File: config.mk
export PLATFORM = asap7
export DESIGN_NAME = frac_block_feeder_flat
export DESIGN_NICKNAME = d
export VERILOG_FILES = /design/src/rtl/frac_pkg.sv /design/src/rtl/frac_block_feeder_if.sv /design/src/rtl/frac_addr_gen.sv /design/src/rtl/frac_block_feeder.sv /design/src/flat_wrapper.sv
export SDC_FILE = /design/constraint.sdc
export NUM_CORES = 1
export LEC_CHECK = 0
export BUFFER_PORTS_ARGS = -buffer_cell BUFx2_ASAP7_75t_R
export CORE_UTILIZATION = 35
export CORNER = TC
export DETAILED_ROUTE_END_ITERATION = 7
export HOLD_SLACK_MARGIN = 3.0
export PLACE_DENSITY = 0.66
export SYNTH_ARGS = -nofsm -noshare
export SYNTH_HDL_FRONTEND = slang
export SYNTH_SLANG_ARGS = --single-unit
File: constraint.sdc
# times in ps, capacitances in fF
create_clock -name clk -period 435 [get_ports clk]
set_input_delay 87 -clock clk [delete_from_list [all_inputs] [get_ports clk]]
set_output_delay 87 -clock clk [all_outputs]
set_load 0.5 [all_outputs]
File: src/rtl/frac_pkg.sv
// Shared constants and state encoding for the
// quarter-pel search row feeder.
package frac_pkg;

   localparam int ROWS   = 8;
   localparam int PIX_W  = 8;
   localparam int ROW_W  = ROWS * PIX_W;
   localparam int ROW_CW = 3;
   localparam int MV_W   = 3;

   localparam logic [ROW_CW-1:0] LAST_ROW = ROW_CW'(ROWS - 1);

   typedef enum logic [1:0] {
      ST_IDLE,
      ST_FETCH,
      ST_DRAIN,
      ST_WAIT_RES
   } feed_state_e;

endpackage

File: src/rtl/frac_block_feeder_if.sv
// Memory, row-beat and result signals between the
// feeder (master) and its environment (slave).
interface frac_block_feeder_if #(
   parameter int ADDR_W = 12
);
   import frac_pkg::*;

   logic              start;
   logic [ADDR_W-1:0] cur_base;
   logic [ADDR_W-1:0] ref_base;
   logic [ADDR_W-1:0] stride;

   logic              cur_rd_en;
   logic [ADDR_W-1:0] cur_addr;
   logic [ROW_W-1:0]  cur_data;
   logic              ref_rd_en;
   logic [ADDR_W-1:0] ref_addr;
   logic [ROW_W-1:0]  ref_data;

   logic [ROW_W-1:0]  filter_pix;
   logic [ROW_W-1:0]  ref_pix;
   logic              input_ready;

   logic [MV_W-1:0]   mvx;
   logic [MV_W-1:0]   mvy;

   logic              busy;
   logic              done;
   logic [MV_W-1:0]   mv_x_out;
   logic [MV_W-1:0]   mv_y_out;

   modport master (
      input  start, cur_base, ref_base, stride,
      input  cur_data, ref_data, mvx, mvy,
      output cur_rd_en, cur_addr,
      output ref_rd_en, ref_addr,
      output filter_pix, ref_pix, input_ready,
      output busy, done, mv_x_out, mv_y_out
   );

   modport slave (
      output start, cur_base, ref_base, stride,
      output cur_data, ref_data, mvx, mvy,
      input  cur_rd_en, cur_addr,
      input  ref_rd_en, ref_addr,
      input  filter_pix, ref_pix, input_ready,
      input  busy, done, mv_x_out, mv_y_out
   );

endinterface

File: src/rtl/frac_addr_gen.sv
// Row address generator: base + r*stride built by
// repeated addition, wrapping modulo 2^ADDR_W.
module frac_addr_gen #(
   parameter int ADDR_W = 12
) (
   input  logic              clk,
   input  logic              reset,
   input  logic              load_i,
   input  logic              step_i,
   input  logic [ADDR_W-1:0] base_i,
   input  logic [ADDR_W-1:0] stride_i,
   output logic [ADDR_W-1:0] addr_o
);

   logic [ADDR_W-1:0] addr_q, addr_d;
   logic [ADDR_W-1:0] stride_q, stride_d;

   // next address: load wins over step
   always_comb begin
      addr_d   = addr_q;
      stride_d = stride_q;
      if (load_i) begin
         addr_d   = base_i;
         stride_d = stride_i;
      end else if (step_i) begin
         addr_d = addr_q + stride_q;
      end
   end

   // latched stride and running address
   always_ff @(posedge clk or negedge reset) begin
      if (!reset) begin
         addr_q   <= '0;
         stride_q <= '0;
      end else begin
         addr_q   <= addr_d;
         stride_q <= stride_d;
      end
   end

   assign addr_o = addr_q;

endmodule

File: src/rtl/frac_block_feeder.sv
// Fetches an 8x8 current/reference block pair and
// streams it as 8 row beats, then captures the MV.
module frac_block_feeder
   import frac_pkg::*;
#(
   parameter int ADDR_W     = 12,
   parameter int RESULT_LAT = 1
) (
   input  logic                clk,
   input  logic                reset,
   frac_block_feeder_if.master bus
);

   localparam int CNT_W =
      (RESULT_LAT > 1) ? $clog2(RESULT_LAT + 1) : 1;

   feed_state_e       state_q, state_d;
   logic [ROW_CW-1:0] row_q, row_d;
   logic [CNT_W-1:0]  cnt_q, cnt_d;
   logic              busy_q, busy_d;
   logic              done_q, done_d;
   logic              rd_en_q, rd_en_d;
   logic [MV_W-1:0]   mvx_q, mvx_d;
   logic [MV_W-1:0]   mvy_q, mvy_d;

   logic              dat_vld_q;
   logic              rdy_q;
   logic [ROW_W-1:0]  fpix_q;
   logic [ROW_W-1:0]  rpix_q;

   logic              ag_load;
   logic              ag_step;
   logic [ADDR_W-1:0] cur_addr;
   logic [ADDR_W-1:0] ref_addr;

   frac_addr_gen #(
      .ADDR_W (ADDR_W)
   ) u_cur_ag (
      .clk      (clk),
      .reset    (reset),
      .load_i   (ag_load),
      .step_i   (ag_step),
      .base_i   (bus.cur_base),
      .stride_i (bus.stride),
      .addr_o   (cur_addr)
   );

   frac_addr_gen #(
      .ADDR_W (ADDR_W)
   ) u_ref_ag (
      .clk      (clk),
      .reset    (reset),
      .load_i   (ag_load),
      .step_i   (ag_step),
      .base_i   (bus.ref_base),
      .stride_i (bus.stride),
      .addr_o   (ref_addr)
   );

   // control FSM: next state and registered outputs
   always_comb begin
      state_d = state_q;
      row_d   = row_q;
      cnt_d   = cnt_q;
      busy_d  = busy_q;
      done_d  = 1'b0;
      rd_en_d = rd_en_q;
      mvx_d   = mvx_q;
      mvy_d   = mvy_q;
      ag_load = 1'b0;
      ag_step = 1'b0;
      unique case (state_q)
         ST_IDLE: begin
            if (bus.start) begin
               state_d = ST_FETCH;
               row_d   = '0;
               busy_d  = 1'b1;
               rd_en_d = 1'b1;
               ag_load = 1'b1;
            end
         end
         ST_FETCH: begin
            if (row_q == LAST_ROW) begin
               state_d = ST_DRAIN;
               rd_en_d = 1'b0;
            end else begin
               row_d   = row_q + 1'b1;
               ag_step = 1'b1;
            end
         end
         ST_DRAIN: begin
            // last beat on the wire, nothing left in flight
            if (rdy_q && !dat_vld_q) begin
               state_d = ST_WAIT_RES;
               cnt_d   = CNT_W'(RESULT_LAT);
            end
         end
         ST_WAIT_RES: begin
            // capture on the edge the counter reaches zero
            if (cnt_q <= CNT_W'(1)) begin
               state_d = ST_IDLE;
               cnt_d   = '0;
               busy_d  = 1'b0;
               done_d  = 1'b1;
               mvx_d   = bus.mvx;
               mvy_d   = bus.mvy;
            end else begin
               cnt_d = cnt_q - CNT_W'(1);
            end
         end
         default: state_d = ST_IDLE;
      endcase
   end

   // control FSM state register
   always_ff @(posedge clk or negedge reset) begin
      if (!reset) begin
         state_q <= ST_IDLE;
         row_q   <= '0;
         cnt_q   <= '0;
         busy_q  <= 1'b0;
         done_q  <= 1'b0;
         rd_en_q <= 1'b0;
         mvx_q   <= '0;
         mvy_q   <= '0;
      end else begin
         state_q <= state_d;
         row_q   <= row_d;
         cnt_q   <= cnt_d;
         busy_q  <= busy_d;
         done_q  <= done_d;
         rd_en_q <= rd_en_d;
         mvx_q   <= mvx_d;
         mvy_q   <= mvy_d;
      end
   end

   // read-data return tracking and row beat register
   always_ff @(posedge clk or negedge reset) begin
      if (!reset) begin
         dat_vld_q <= 1'b0;
         rdy_q     <= 1'b0;
         fpix_q    <= '0;
         rpix_q    <= '0;
      end else begin
         dat_vld_q <= rd_en_q;
         rdy_q     <= dat_vld_q;
         if (dat_vld_q) begin
            fpix_q <= bus.cur_data;
            rpix_q <= bus.ref_data;
         end
      end
   end

   assign bus.cur_rd_en   = rd_en_q;
   assign bus.ref_rd_en   = rd_en_q;
   assign bus.cur_addr    = cur_addr;
   assign bus.ref_addr    = ref_addr;
   assign bus.filter_pix  = fpix_q;
   assign bus.ref_pix     = rpix_q;
   assign bus.input_ready = rdy_q;
   assign bus.busy        = busy_q;
   assign bus.done        = done_q;
   assign bus.mv_x_out    = mvx_q;
   assign bus.mv_y_out    = mvy_q;

endmodule

File: src/flat_wrapper.sv
// flat-port wrapper written by rule: the top's interface ports become plain ports
module frac_block_feeder_flat import frac_pkg::*;
#(
   parameter int ADDR_W     = 12,
   parameter int RESULT_LAT = 1
)
  (clk, reset, bus_start, bus_cur_base, bus_ref_base, bus_stride, bus_cur_data, bus_ref_data, bus_mvx, bus_mvy, bus_cur_rd_en, bus_cur_addr, bus_ref_rd_en, bus_ref_addr, bus_filter_pix, bus_ref_pix, bus_input_ready, bus_busy, bus_done, bus_mv_x_out, bus_mv_y_out);
  frac_block_feeder_if #(.ADDR_W(ADDR_W)) bus_i ();
  input  logic clk;
  input  logic reset;
  input wire logic [$bits(bus_i.start)-1:0] bus_start;
  input wire logic [$bits(bus_i.cur_base)-1:0] bus_cur_base;
  input wire logic [$bits(bus_i.ref_base)-1:0] bus_ref_base;
  input wire logic [$bits(bus_i.stride)-1:0] bus_stride;
  input wire logic [$bits(bus_i.cur_data)-1:0] bus_cur_data;
  input wire logic [$bits(bus_i.ref_data)-1:0] bus_ref_data;
  input wire logic [$bits(bus_i.mvx)-1:0] bus_mvx;
  input wire logic [$bits(bus_i.mvy)-1:0] bus_mvy;
  output wire logic [$bits(bus_i.cur_rd_en)-1:0] bus_cur_rd_en;
  output wire logic [$bits(bus_i.cur_addr)-1:0] bus_cur_addr;
  output wire logic [$bits(bus_i.ref_rd_en)-1:0] bus_ref_rd_en;
  output wire logic [$bits(bus_i.ref_addr)-1:0] bus_ref_addr;
  output wire logic [$bits(bus_i.filter_pix)-1:0] bus_filter_pix;
  output wire logic [$bits(bus_i.ref_pix)-1:0] bus_ref_pix;
  output wire logic [$bits(bus_i.input_ready)-1:0] bus_input_ready;
  output wire logic [$bits(bus_i.busy)-1:0] bus_busy;
  output wire logic [$bits(bus_i.done)-1:0] bus_done;
  output wire logic [$bits(bus_i.mv_x_out)-1:0] bus_mv_x_out;
  output wire logic [$bits(bus_i.mv_y_out)-1:0] bus_mv_y_out;
  assign bus_i.start = bus_start;
  assign bus_i.cur_base = bus_cur_base;
  assign bus_i.ref_base = bus_ref_base;
  assign bus_i.stride = bus_stride;
  assign bus_i.cur_data = bus_cur_data;
  assign bus_i.ref_data = bus_ref_data;
  assign bus_i.mvx = bus_mvx;
  assign bus_i.mvy = bus_mvy;
  assign bus_cur_rd_en = bus_i.cur_rd_en;
  assign bus_cur_addr = bus_i.cur_addr;
  assign bus_ref_rd_en = bus_i.ref_rd_en;
  assign bus_ref_addr = bus_i.ref_addr;
  assign bus_filter_pix = bus_i.filter_pix;
  assign bus_ref_pix = bus_i.ref_pix;
  assign bus_input_ready = bus_i.input_ready;
  assign bus_busy = bus_i.busy;
  assign bus_done = bus_i.done;
  assign bus_mv_x_out = bus_i.mv_x_out;
  assign bus_mv_y_out = bus_i.mv_y_out;
  frac_block_feeder #(.ADDR_W(ADDR_W), .RESULT_LAT(RESULT_LAT)) u_core (.clk(clk), .reset(reset), .bus(bus_i));
endmodule
## Yosys cells after proc, flatten, opt, wreduce, memory -nomap -nowiden

Cells that the tools add are included.

- Bits in registers: 180
- Input port bits: 173

- Add/subtract/negate cells: 3
- Eq/ne operators: 8
- Muxes and demuxes: 20
- Reductions and logical operators: 10

Operator list:

| kind | number |
|---|---|
| 2-to-1 mux 12 bit | 4 |
| adder 12 bit | 2 |
| AND reduction 3 bit | 3 |
| case mux 2 bit (4 select lines) | 1 |
| 2-to-1 mux 1 bit | 7 |
| 2-to-1 mux 2 bit | 3 |
| 2-to-1 mux 3 bit | 2 |
| case mux 3 bit (2 select lines) | 1 |
| nonzero test 2 bit | 3 |
| == test 2 bit, second input constant | 2 |
| inequality test 2 x 1 -> 1 bit, second input constant | 2 |
| inequality test 2 bit, second input constant | 2 |
| case mux 1 bit (2 select lines) | 2 |
| adder 3 x 1 -> 3 bit, second input constant | 1 |
| == test 3 bit, second input constant | 1 |
| == test 2 x 1 -> 1 bit, second input constant | 1 |
| logical NOT 2 bit | 1 |
| AND reduction 2 bit | 1 |
| logical AND 1 bit | 1 |
| logical NOT 1 bit | 1 |

## Longest topological paths before layout

Gate-level depths: netlist of run 1.

- Word-level depth: 5
- Gate-level depth with buffers: 8

## Cells and area by module

A second synthesis of run 1 with hierarchy kept.

- Cells, all modules: 969
- Area total of the unflattened synthesis: 139.429 um^2

By module, submodules not included:

| module | instances | cells an instance | area each (um^2) |
|---|---|---|---|
| frac_block_feeder | 1 | 607 | 88.748 |
| frac_addr_gen | 2 | 181 | 25.340 |

## Worst setup path before layout of run 1

OpenSTA, ideal clock, no wires.

- Path kind: reg2reg
- From: register u_core.u_cur_ag.stride_q[1]
- To: register u_core.u_cur_ag.addr_q[8] (netlist: u_core.u_cur_ag.addr_o[8])
- Library setup time: 21.7 ps
- Arrival time: 326.8 ps
- Data required time: 413.3 ps
- Setup slack: 86.5 ps
- Stages on the path, launching flop included: 9
- Path through: DFFASRHQNx1 -> INVx1 -> FAx1 -> MAJx2 -> OA221x2 -> OR4x2 -> NAND2x1 -> OA21x2 -> AND4x2

- Word-level cells in the longest chain between the ends: 3

Ends and longest elaborated chain:

| element | RTL line | RTL |
|---|---|---|
| start: declaration | frac_addr_gen.sv:16 | `logic [ADDR_W-1:0] stride_q, stride_d;` |
| start signal: assignment | frac_addr_gen.sv:37 | `stride_q <= stride_d;` |
| adder 12 bit | frac_addr_gen.sv:26 | `addr_d = addr_q + stride_q;` |
| 2-to-1 mux 12 bit | frac_addr_gen.sv:25 | `end else if (step_i) begin` |
| 2-to-1 mux 12 bit | frac_addr_gen.sv:22 | `if (load_i) begin` |
| end signal: assignment | frac_addr_gen.sv:36 | `addr_q <= addr_d;` |
| end: declaration | frac_addr_gen.sv:15 | `logic [ADDR_W-1:0] addr_q, addr_d;` |

No other way between the ends. The select of a mux whose other input is x is not followed.
A chain may end at the register's enable or synchronous reset.

## Worst setup path after layout of run 1

Ends and elaborated chain as after synthesis.

==> results of run 1 <==
## routing by layer
| layer | global-route usage | vias to the layer above | part of all wire |
|---|---|---|---|
| M7 | 0 | - | 0 |
| M6 | 0 | 0 | 0 |
| M5 | 0.0313 | 6 | 0.052 |
| M4 | 0.0354 | 185 | 0.13 |
| M3 | 0.157 | 775 | 0.44 |
| M2 | 0.201 | 5942 | 0.38 |
| M1 | - | 4041 | - |
## worst register-to-register path, stage delays in order, from the launching register on
cell                     delay [ps]
DFFASRHQNx1_ASAP7_75t_R          73
INVx1_ASAP7_75t_R                37
FAx1_ASAP7_75t_R                 40
MAJx2_ASAP7_75t_R                40
OA221x2_ASAP7_75t_R              39
OR4x2_ASAP7_75t_R                45
NAND2x1_ASAP7_75t_R              20
OA21x2_ASAP7_75t_R               25
AND4x2_ASAP7_75t_R               33
## kinds of logic (layout without fill, tap and decap cells)
family | after synthesis | count (layout)
simple gates | 294 | 294
compound gates | 267 | 267
buf+inv | 240 | 560
flops | 180 | 180
xor+xnor | 28 | 28
fa+ha+maj | 9 | 9
other cells | 1 | 180
## sequential cells by signal, indices dropped and copies added, names as in the netlist
name                      count
u_core.bus.filter_pix        64
u_core.bus.ref_pix           64
u_core.u_cur_ag.addr_o       12
u_core.u_cur_ag.stride_q     12
u_core.u_ref_ag.addr_o       12
u_core.bus.mv_x_out           3
u_core.bus.mv_y_out           3
u_core.row_q                  3
u_core.state_q                2
u_core.bus.busy               1
u_core.bus.cur_rd_en          1
u_core.bus.done               1
u_core.bus.input_ready        1
u_core.dat_vld_q              1
## through the flow
stage               total power [W]  instances
floorplan                   0.00227       1198
global placement            0.00258       1634
detailed placement          0.00259       1634
CTS                         0.00301       1666
global route                0.00313       1666
finish                      0.00300       1666
## layout make-up
type / count / area [µm²] / area share
clock buffer: 19 / 3.78 / 0.0210
tap: 148 / 4.32 / 0.0240
sequential: 180 / 68.2 / 0.379
clock inverter: 13 / 2.20 / 0.0122
tie: 180 / 7.87 / 0.0437
multi-input combinational: 598 / 59.9 / 0.333
inverter: 176 / 7.73 / 0.0429
timing repair buffer: 352 / 26.1 / 0.145
## how the worst min path moves through the flow
stage / startpoint / to
floorplan: u_core.bus.busy$_DFFE_PN0P_ / u_core.bus.busy$_DFFE_PN0P_
global placement: u_core.bus.busy$_DFFE_PN0P_ / u_core.bus.busy$_DFFE_PN0P_
detailed placement: u_core.bus.busy$_DFFE_PN0P_ / u_core.bus.busy$_DFFE_PN0P_
CTS: bus_cur_data[13] / u_core.bus.filter_pix[13]$_DFFE_PN0P_
global route: bus_ref_data[56] / u_core.bus.ref_pix[56]$_DFFE_PN0P_
finish: bus_cur_data[13] / u_core.bus.filter_pix[13]$_DFFE_PN0P_
## power breakdown
group          internal [W]  switching, W  total [W]
Clock              0.000203      0.000218   0.000421
Combinational      0.000908      0.000747    0.00166
Sequential         0.000755      0.000168   0.000923
## cells in the final DEF (no fill, tap or decap), types with 3 or more instances in the layout
cell type and count:
MAJx2_ASAP7_75t_R 5, OA22x2_ASAP7_75t_R 12, AND2x2_ASAP7_75t_R 156, INVx5_ASAP7_75t_R 3, AOI221x1_ASAP7_75t_R 3, OR3x1_ASAP7_75t_R 20
NOR2x1_ASAP7_75t_R 20, OA31x2_ASAP7_75t_R 3, XOR2x2_ASAP7_75t_R 15, BUFx10_ASAP7_75t_R 18, INVx1_ASAP7_75t_R 175, AOI21x1_ASAP7_75t_R 7
OR2x2_ASAP7_75t_R 17, OR4x1_ASAP7_75t_R 12, AO22x1_ASAP7_75t_R 5, AO21x1_ASAP7_75t_R 177, OAI21x1_ASAP7_75t_R 12, NOR3x1_ASAP7_75t_R 3
BUFx3_ASAP7_75t_R 15, XNOR2x2_ASAP7_75t_R 9, NAND2x1_ASAP7_75t_R 30, AND4x1_ASAP7_75t_R 8, TIEHIx1_ASAP7_75t_R 180, AO221x1_ASAP7_75t_R 5
OA21x2_ASAP7_75t_R 16, BUFx2_ASAP7_75t_R 334, OA211x2_ASAP7_75t_R 21, AND3x1_ASAP7_75t_R 22, INVx8_ASAP7_75t_R 3, DFFASRHQNx1_ASAP7_75t_R 180
==> results, run 1 <==
- Setup violations remaining at the end of the flow were counted as 0.
- The clock buffer count from CTS is 17.
- The number of register bits inferred by synthesis is 180.
- Setup repair after global routing left no endpoint under its margin.
- The largest stage delay on the critical path is 73 ps.
- Routability-driven placement finished with a final weighted congestion of 0.542.
- The worst hold path depth is 2.
- The number of gates resized after cts is 0.
- The kind of start point of the critical path is a flop.
- The core box area is 400 µm².
- At the end of the flow, the number of nets in the layout was 1680.
- The complex-gate fraction of the synthesized area was 0.194.
- The remaining design rule violation count is 0.
- During I/O placement, the number of pins put on the boundary was 336.
- Measured along the x axis, the die boundary spans 22.1 µm.
- The data required time of the worst path is 503 ps.
- The synthesized area per cell is 0.139 µm².
- The number of buffers and inverters on the critical path is 1.
- The repair_antennas step left the layout with diodes totalling 0.
- The fraction of final layout cells with drive strength greater than 1 is 0.428.
- At the pin with the least slew margin, the transition time is 247 ps.
- The proportion of register bits with asynchronous set or reset after synthesis is 1.00.
- The xor/xnor share of the synthesized area is 0.0322.
- The via count of the first global-routing pass was 9814.
- For the final database, setup skew stands at 6.18 ps.
- The worst setup path is captured at a flop.
- Clock tree synthesis selected as its root buffer the cell BUFx4_ASAP7_75t_R.
- Dividing total power by cell area gives a power density of 16700 mW/mm².
- In the post-synthesis netlist, the cell with the most instances is DFFASRHQNx1_ASAP7_75t_R.
- Across the run, the number of max-cap violations was 0.
- The final hold violation count was 0.
- The end of the worst register-to-register path is u_core.u_cur_ag.addr_o[8]$_DFFE_PN0P_.
- The insertion delay to the later sink of the worst-skew pair is 90 ps.
- After synthesis, the netlist uses 43 different library cells.
- Synthesis produced 1019 cells.
- The maximum ir drop on the vdd rail is 4330 µV.
- The number of fill cells is 2042.
- The number of logic stages on the critical path including buffering is 8.
- Once the clock tree was built, the setup fixing pass inserted 0 buffers.
- The pin count of the biggest net entering global routing is 129.
- The flow ran to the end, and the final reports show no timing, DRC or antenna violations.
- Ranked by total cell area, the synthesized netlist is headed by DFFASRHQNx1_ASAP7_75t_R 48%, AO21x1_ASAP7_75t_R 11%, AND2x2_ASAP7_75t_R 9.7%.
- The standard cell area after detailed placement is 174 µm².
- The final clock period utilization by the worst path is 0.860.
- The setup path with the least slack is of type reg2reg.
- The first global-routing pass estimated 5.32 mm of wire.
- Using the TritonRoute via totals, the vias-per-cell ratio works out to 6.57.
- The count of nets left with antenna violations once routing finished came out at 0.
- Measured in cells, the most critical reg-to-reg path has a length of 8.
- In this run the tightest slew margin relative to its limit is 0.229.
- The number of optimization iterations in the first detailed-route pass is 4.
- In this run the number of H-tree levels came out at 4.
- The critical path starts at u_core.u_cur_ag.stride_q[1]$_DFFE_PN0P_.
- The share of the synthesized area in the top cell type is 0.483.
- Final hold analysis gives a worst-case slack of 13.6 ps.
- The minimum setup slack among reg-to-reg paths is 61 ps.
- The most common flop cell mapped by yosys is DFFASRHQNx1_ASAP7_75t_R.
- The count of input and output buffers is 335.
- The launching point of the worst reg2reg path is u_core.u_cur_ag.stride_q[1]$_DFFE_PN0P_.
- The initialized floorplan defines 74 standard-cell rows.
- The sum of negative setup slack is 0 ps.
- The finished cells cover 180 µm².
- The height of the die is 22.1 µm.
- The final critical delay including setup and external delays is 374 ps.
- The worst setup timing slack at the placement stage is 71.4 ps.
- The max-slew violation total from the final report is 0.
- Across every metal layer, demand over resource in global routing totals 0.0859.
- Of the total synthesized cell area, the portion taken by full adders, half adders and majority gates is 0.00960.
- At the end of the flow the core is filled with cells to 0.450.
- The clock tree from TritonCTS is built.
- The end point of the critical path is u_core.u_cur_ag.addr_o[8]$_DFFE_PN0P_.
- Derived from the worst setup path, the maximum achievable clock frequency is 2.67 GHz.
- The share of synthesized cell area in and, or, nand and nor gates is 0.189.
- The routed design has 3.52 mm of wire.
- Walking the worst path, the cells encountered are INVx1 -> FAx1 -> MAJx2 -> OA221x2 -> OR4x2 -> NAND2x1 -> OA21x2 -> AND4x2.
- The sum of routed wire segments on M2 is 1.35 mm.
- Broken down by cell family, the worst path's largest delay share belongs to simple AND/OR/NAND/NOR gates.
- The portion of the post-synthesis area used by sequential elements is 0.483.
- The total half-perimeter wirelength after legalization and detailed placement is 2.65 mm.
- Summed over all cells, the static leakage comes to 124 nW.
- The cell with the biggest individual delay on the critical path is DFFASRHQNx1_ASAP7_75t_R.
- Detailed routing placed a total of 1.54 mm of wire on M3.
- The initial detailed-routing violation count is 254.
- The mapped cell area is 141 µm².
- Counting every sink on the clock net gives 180.
- For this run, the number of Yosys warnings is 1.
- Setup slack closes at 60.9 ps.
- The wire length per cell after detailed routing is 2.11 µm.
- The initial cell density of the core is 0.353.
- The die area is 488 µm².
- The clock input transition at the sequential cells of the worst setup and hold paths is 21 ps.
- Ranked by instance count, the synthesized netlist is headed by 180 x DFFASRHQNx1_ASAP7_75t_R, 177 x AO21x1_ASAP7_75t_R, 176 x INVx1_ASAP7_75t_R, 156 x AND2x2_ASAP7_75t_R, 47 x BUFx2_ASAP7_75t_R.
- The maximum clock path buffer count is 2.
- Along the worst path, the maximum fanout reaches 5.
- The worst path arrival time is 442 ps.
- Detailed routing inserted a total of 10900 vias.
- Summed over all layers, the global routing overflow is 0.
- Buffers inserted to repair hold after CTS numbered 0.
- Summed over all instances, the cell type with the most area after synthesis is DFFASRHQNx1_ASAP7_75t_R.
- The total length of routed M4 wires is 446 µm.
- The tightest min-delay check is of the in2reg type.
- The synthesis-to-finish area growth is 27.5%.
- The largest family of logic cells by synthesized area is compound AO/OA/AOI/OAI gates.
Note: power is estimated with default switching activity, not from simulation.
==> run 2, diff against run 1 <==
--- a/config.mk
+++ b/config.mk
@@ -5,6 +5,7 @@
 export SDC_FILE = /design/constraint.sdc
 export NUM_CORES = 1
 export LEC_CHECK = 0
+export ABC_AREA = 1
 export BUFFER_PORTS_ARGS = -buffer_cell BUFx2_ASAP7_75t_R
 export CORE_UTILIZATION = 35
 export CORNER = TC
==> results, run 2 <==
- The insertion delay to the later sink of the worst-skew pair is 94 ps.
- The fraction of final layout cells with drive strength greater than 1 is 0.351.
- Clock-pin slew was measured on the worst setup and hold paths at 19 ps.
- The setup path with the least slack is of type reg2reg.
- The remaining global-route overflow is 0.
- The number of instances in the synthesized netlist is 1020.
- In the layout the commonest cells are 428 x BUFx2_ASAP7_75t_R, 199 x INVx1_ASAP7_75t_R, 182 x NOR2x1_ASAP7_75t_R.
- Setup repair after global routing left no endpoint under its margin.
- After synthesis the cells add up to 141 µm².
- For this run, the number of Yosys warnings is 1.
- The number of gates resized after cts is 0.
- Ranked by total cell area, the synthesized netlist is headed by DFFASRHQNx1_ASAP7_75t_R 48%, NOR2x1_ASAP7_75t_R 11%, AO21x1_ASAP7_75t_R 10%.
- For this run, the top clock speed supported by timing is 2.90 GHz.
- The clock tree synthesis step divided the H-tree into 4 levels.
- The tool flagged a number of max-cap violations equal to 0.
- The maximum ir drop on the vdd rail is 5020 µV.
- The number of fill cells is 2006.
- The final clock period utilization by the worst path is 0.793.
- The via count of the first global-routing pass is 9934.
- The first TritonRoute pass finished after 3 iterations.
- The sum of negative setup slack is 0 ps.
- The maximum clock path buffer count is 2.
- Dividing the detail-routed via count by the number of cells gives 6.10.
- The worst pin sits at a relative slew slack of 0.307.
- The synthesis-to-finish area growth is 33.1%.
- Synthesis inferred 180 register bits.
- The floorplan has 74 rows.
- Counting flops with an async set or reset pin after synthesis yields a share of 1.00.
- The initial detailed-routing violation count is 221.
- The worst path arrival time is 415 ps.
- The clock root buffer is BUFx4_ASAP7_75t_R.
- The multi-input combinational cells in the finished layout cover a total of 58.8 µm².
- In the final layout, flip-flops and latches occupy 68.2 µm².
- The clock skew is 10.3 ps.
- The number of nets in the final layout is 1782.
- Clock tree synthesis found a total of 180 sinks.
- The total half-perimeter wirelength after legalization and detailed placement is 2.70 mm.
- The height of the die is 22.1 µm.
- The final hold violation count is 0.
- The data required time of the worst path is 505 ps.
- Summed over all instances, the cell type with the most area after synthesis is DFFASRHQNx1_ASAP7_75t_R.
- The total via count after detailed routing is 10800.
- The clock buffer count from CTS is 17.
- The worst setup path is captured at a flop.
- The flow ran to the end, and the final reports show no timing, DRC or antenna violations.
- The initial cell density of the core is 0.352.
- The power per standard cell area is 18300 mW/mm².
- The kind of start point of the critical path is a flop.
- The max-slew violation total from the final report is 0.
- The count of buffers added on input and output ports is 335.
- The most common library cell in the layout ignoring fill and taps is BUFx2_ASAP7_75t_R.
- The pin count of the biggest net entering global routing is 81.
- The global routing usage summed across all routing layers is 0.0870.
- The leakage component of the power is 119 nW.
- 336 I/O pins were placed.
- The design draws 0.00343 W.
- The wire length per cell after detailed routing is 1.99 µm.
- Each instance of the synthesized netlist takes up on average 0.138 µm².
- The final critical delay including setup and external delays is 345 ps.
- The slew at the pin closest to its max-slew limit is 222 ps.
- The most common cell in the synthesized netlist is INVx1_ASAP7_75t_R.
- The region available for standard cell placement spans 400 µm².
- Setup slack on the worst reg-to-reg path comes out at 90 ps.
- The kind of path behind the tightest hold check is in2reg.
- Setup violations remaining at the end of the flow were counted as 0.
- The maximum fanout encountered on the critical timing path is 19.
- Routability-driven placement finished with a final weighted congestion of 0.569.
- The aggregate routed wire length is 3.53 mm.
- The floorplan step defined a die boundary enclosing 487 µm².
- The unique cell type count in the Yosys netlist is 40.
- For this run, the register share of the synthesized area comes to 0.484.
- Once detail routing completed, the nets flagged for antenna violations numbered 0.
- The die boundary width is 22.1 µm.
- TritonCTS built the clock tree.
- The number of antenna diodes in the final layout is 0.
- Of the post-synthesis cell area, the dominant cell type holds 0.484.
- The first global-routing pass estimated 5.24 mm of wire.
- Ranked by instance count, the synthesized netlist is headed by 200 x INVx1_ASAP7_75t_R, 182 x NOR2x1_ASAP7_75t_R, 180 x DFFASRHQNx1_ASAP7_75t_R, 165 x AO21x1_ASAP7_75t_R, 44 x OAI21x1_ASAP7_75t_R.
- Across all hold checks on the routed design, the worst slack comes to 12.5 ps.
- The most common flop cell mapped by yosys is DFFASRHQNx1_ASAP7_75t_R.
- The remaining design rule violation count is 0.
-- run 2: cell count changes in the layout (fill, tap and decap cells not counted), sizes merged, moves of 14 or more --
cell,change
OR3,-16
BUF,+90
NOR2,+170
OAI21,+32
AND2,-137
INV,+26
AOI21,+24
OR4,-14
OA211,-20
AND3,-18
OR2,-15
-- run 2: metrics by stage --
stage / setup slack, ps / std cells / cell area, µm² / utilization
after detailed placement: 97.5 / 1643 / 174 / 0.436
final: 89.9 / 1768 / 187 / 0.468
after global routing: 73.7 / 1768 / 187 / 0.468
after global placement: 101 / 1643 / 174 / 0.436
after CTS: 90.9 / 1675 / 181 / 0.451
after floorplan: 136 / 1199 / 149 / -
-- run 2: timing repair --
item                                    in CTS  in global routing
hold buffers                                 0                 93
endpoints found under the setup margin       0                  0
hold endpoints to repair                     0                 97
setup buffers                                0                  0
-- run 2: power breakdown --
group | leakage (nW) | switching, W | internal, W | total (W)
sequential | 31.0 | 0.000253 | 0.000847 | 0.00110
clock | 7.38 | 0.000212 | 0.000200 | 0.000412
combinational | 80.5 | 0.000996 | 0.000922 | 0.00192
-- run 2: worst paths after layout --
path | startpoint | to | depth (start not counted)
worst min-delay path | bus_stride[3] | u_core.u_cur_ag.stride_q[3]$_DFFE_PN0P_ | 2
max in group asynchronous | reset | u_core.bus.filter_pix[33]$_DFFE_PN0P_ | 3
worst max register to register | u_core.state_q[1]$_DFFE_PN0P_ | u_core.u_cur_ag.addr_o[8]$_DFFE_PN0P_ | 8
worst max-delay path | u_core.state_q[1]$_DFFE_PN0P_ | u_core.u_cur_ag.addr_o[8]$_DFFE_PN0P_ | 8
min in group asynchronous | reset | u_core.bus.ref_pix[39]$_DFFE_PN0P_ | 2
worst min register to register | u_core.bus.cur_rd_en$_DFFE_PN0P_ | u_core.dat_vld_q$_DFF_PN0_ | 1
-- run 2: layout make-up --
class,count,share of cell area
clock inverters,12,0.0128
clock buffers,20,0.0204
multi-input cells,582,0.314
tie cells,180,0.0420
repair buffers,441,0.175
well taps,148,0.0230
flip-flops and latches,180,0.364
inverters,205,0.0486
-- run 2: worst max-delay path: stages, from the launching register on --
cell	delay, ps
DFFASRHQNx1_ASAP7_75t_R	73
INVx1_ASAP7_75t_R	28
NOR2x1_ASAP7_75t_R	21
AND2x4_ASAP7_75t_R	27
NOR2x2_ASAP7_75t_R	43
INVx4_ASAP7_75t_R	54
OA21x2_ASAP7_75t_R	35
OAI21x1_ASAP7_75t_R	16
NAND2x2_ASAP7_75t_R	12
-- run 2: cell families (layout without fill, tap and decap cells) --
group                      after synthesis  count (layout)  synth area share
other                                    1             180          0.000310
buffers and inverters                  257             678            0.0976
xor gates and xnor gates                32              32            0.0371
adders and majority gates                7               7           0.00756
AOI/OAI and AO/OA                      275             275             0.195
DFF                                    180             180             0.484
and+or+nand+nor                        268             268             0.178
-- run 2: metal layers --
| metal | routed length [µm] | part of all wire | vias up | global-route usage |
|---|---|---|---|---|
| M4 | 496 | 0.14 | 217 | 0.0653 |
| M6 | 0 | 0 | 0 | 0 |
| M7 | 0 | 0 | - | 0 |
| M1 | - | - | 4112 | - |
| M5 | 201 | 0.057 | 0 | 0.0408 |
| M3 | 1610 | 0.46 | 717 | 0.153 |
| M2 | 1210 | 0.34 | 5737 | 0.177 |
==> run 3, diff against run 2 <==
==> constraint.sdc (replaced) <==
# times in ps, capacitances in fF
create_clock -name clk -period 320 [get_ports clk]
set_input_delay 64 -clock clk [delete_from_list [all_inputs] [get_ports clk]]
set_output_delay 64 -clock clk [all_outputs]
set_load 0.5 [all_outputs]
==> results, run 3 (same netlist as run 2, synthesis figures left out) <==
- The min-delay analysis places its worst path in the category in2reg.
- The most repeated library cell on the critical path is INVx1_ASAP7_75t_R.
- The clock passes through at most 2 buffers.
- The first element of the critical path is u_core.u_ref_ag.addr_o[1]$_DFFE_PN0P_.
- The total half-perimeter wirelength after legalization and detailed placement is 2.69 mm.
- Measured along the x axis, the die boundary spans 22.1 µm.
- At the placement stage, the worst setup path has a slack of 25.1 ps.
- The number of sinks handled by clock tree synthesis is 180.
- The end of the worst register-to-register path is u_core.u_ref_ag.addr_o[6]$_DFFE_PN0P_.
- The via count of the first global-routing pass is 10800.
- At the worst endpoint, the arrival time is 368 ps.
- The remaining design rule violation count is 0.
- The core box area is 400 µm².
- The number of gates resized after cts is 0.
- Final hold analysis gives a worst-case slack of 9.02 ps.
- The most common library cell in the layout ignoring fill and taps is BUFx2_ASAP7_75t_R.
- The maximum ir drop on the vdd rail is 6940 µV.
- The first-pass GRT wire length is 5.49 mm.
- The final critical delay including setup and external delays is 300 ps.
- The final clock period utilization by the worst path is 0.937.
- The number of antenna diodes in the final layout is 0.
- Once layout is complete, the utilization of the core stands at 0.489.
- The worst setup path is of the reg2reg kind.
- In this run the worst setup path terminates at u_core.u_ref_ag.addr_o[6]$_DFFE_PN0P_.
- The placer's final routability congestion estimate is 0.579.
- The worst pin sits at a relative slew slack of 0.565.
- The number of nets in the final layout is 1891.
- Relative to the synthesized area, the layout overhead comes to 39.0%.
- The worst setup path is launched from a flop.
- For this design the ratio of total power to cell area is 24100 mW/mm².
- Once detail routing completed, the nets flagged for antenna violations numbered 0.
- After layout, the worst setup slack is 20.1 ps.
- The pre-antenna-repair detailed-routing pass consisted of 4 iterations.
- The final hold violation count came to 0.
- The largest stage delay on the critical path is 71 ps.
- The slew at the pin closest to its max-slew limit is 139 ps.
- In this run the critical register-to-register path is launched from u_core.u_ref_ag.addr_o[1]$_DFFE_PN0P_.
- The count of H-tree levels built during CTS is 4.
- In the layout the commonest cells are 526 x BUFx2_ASAP7_75t_R, 199 x INVx1_ASAP7_75t_R, 182 x NOR2x1_ASAP7_75t_R.
- The peak clock frequency supported by timing is 3.33 GHz.
- The leakage component of the power is 128 nW.
- 336 I/O pins were placed.
- The insertion delay to the later sink of the worst-skew pair is 89 ps.
- The clock tree from TritonCTS is built.
- The first routing iteration left 219 violations.
- The die covers 487 µm².
- The startpoint identified for the worst hold timing path is bus_ref_data[3].
- The cell with the biggest individual delay on the critical path is DFFASRHQNx1_ASAP7_75t_R.
- The clock buffer count from CTS is 17.
- Clock tree synthesis selected as its root buffer the cell BUFx4_ASAP7_75t_R.
- The clock arrives with 5.94 ps of skew.
- For flop-to-flop paths, the worst setup slack is 20 ps.
- The run finished with clean final reports.
- Setup violations remaining at the end of the flow were counted as 0.
- The critical path endpoint category is a flop.
- The routed via count divided by cell count is 6.04.
- The cell count of the worst reg-to-reg path is 8.
- Across the run, the number of max-cap violations was 0.
- At the worst endpoint, the required time is 388 ps.
- Traced cell by cell, the critical path runs through INVx1 -> FAx1 -> INVx1 -> NAND3x2 -> NOR2x1 -> OR3x1 -> AOI21x1 -> OA21x2.
- The final layout contains routed wiring with a total length of 3.61 mm.
- Summed over all failing endpoints, the final setup total negative slack is 0 ps.
- The pin count of the biggest net entering global routing is 59.
- In this run the worst path has a maximum fanout of 3.
- Setup repair after global routing left no endpoint under its margin.
- The detailed router placed 11300 vias in this run.
- For this run, the total global-route usage over all layers was measured as 0.0890.
- The count of input and output buffers is 335.
- The clock input transition at the sequential cells of the worst setup and hold paths is 19 ps.
- The max-slew violation total from the final report came to 0.
- In the final layout, the share of cells above drive strength 1 is 0.392.
- The wire length per cell after detailed routing is 1.92 µm.
- The height of the die is 22.1 µm.
- The number of placement rows is 74.
- The initial utilization of the core area, before any placement, comes to 0.352.
- For this run the aggregate overflow at the end of global routing stands at 0.
run 3: cell count changes in the layout (fill, tap and decap cells not counted), moves of 2 or more:
cell                previous run  this run
BUFx2_ASAP7_75t_R            428       526
BUFx3_ASAP7_75t_R              6        15
BUFx6f_ASAP7_75t_R             6         8
INVx4_ASAP7_75t_R              4         2
run 3: how the worst min path moves through the flow:
stage,end,slack [ps],depth (start not counted)
after floorplan,u_core.bus.busy$_DFFE_PN0P_,43,0
after global placement,u_core.dat_vld_q$_DFF_PN0_,56,1
after detailed placement,u_core.dat_vld_q$_DFF_PN0_,56,1
after CTS,u_core.bus.filter_pix[62]$_DFFE_PN0P_,3,3
after global routing,u_core.bus.ref_pix[13]$_DFFE_PN0P_,3,3
final,u_core.bus.ref_pix[3]$_DFFE_PN0P_,9,3
run 3: worst max-delay path: cells and delay by family (launching register included):
family                     cells  cell delay (ps)
adders and majority gates      1               38
buffers and inverters          2               57
AOI/OAI and AO/OA              2               37
DFF                            1               71
and+or+nand+nor                3               75
run 3: routing by layer:
metal / wire (µm) / vias up / GRT usage
M1: - / 4328 / -
M2: 1230 / 6023 / 0.188
M3: 1710 / 751 / 0.174
M4: 475 / 226 / 0.0448
M5: 194 / 0 / 0.0320
M6: 0 / 0 / 0
M7: 0 / - / 0
run 3: layout make-up:
cell class / count / area [µm²]
multi-input cells: 582 / 58.8
repair buffers: 550 / 41.4
tie cells: 180 / 7.87
flip-flops and latches: 180 / 68.2
clock buffers: 20 / 3.69
clock inverters: 12 / 2.26
well taps: 148 / 4.32
inverters: 205 / 9.11
fillers: 1949 / 205
run 3: metrics by stage:
step	instance area [µm²]	total power (W)	cells
after floorplan	149	0.00356	1199
after global placement	176	0.00413	1655
after detailed placement	176	0.00415	1655
after CTS	194	0.00474	1848
after global routing	196	0.00493	1877
final	196	0.00473	1877
run 3: what timing repair did:
action	4_1_cts	5_1_grt
setup endpoints to repair	0	0
hold buffers	161	29
setup buffers	0	0
hold endpoints to repair	189	29
run 3: report_power, final:
group	total (W)	leakage, nW	internal (W)	switching, W
clock network	0.000548	7.21	0.000263	0.000286
logic	0.00271	89.5	0.00131	0.00141
registers	0.00146	31.0	0.00115	0.000311
total	0.00473	128	0.00272	0.00201
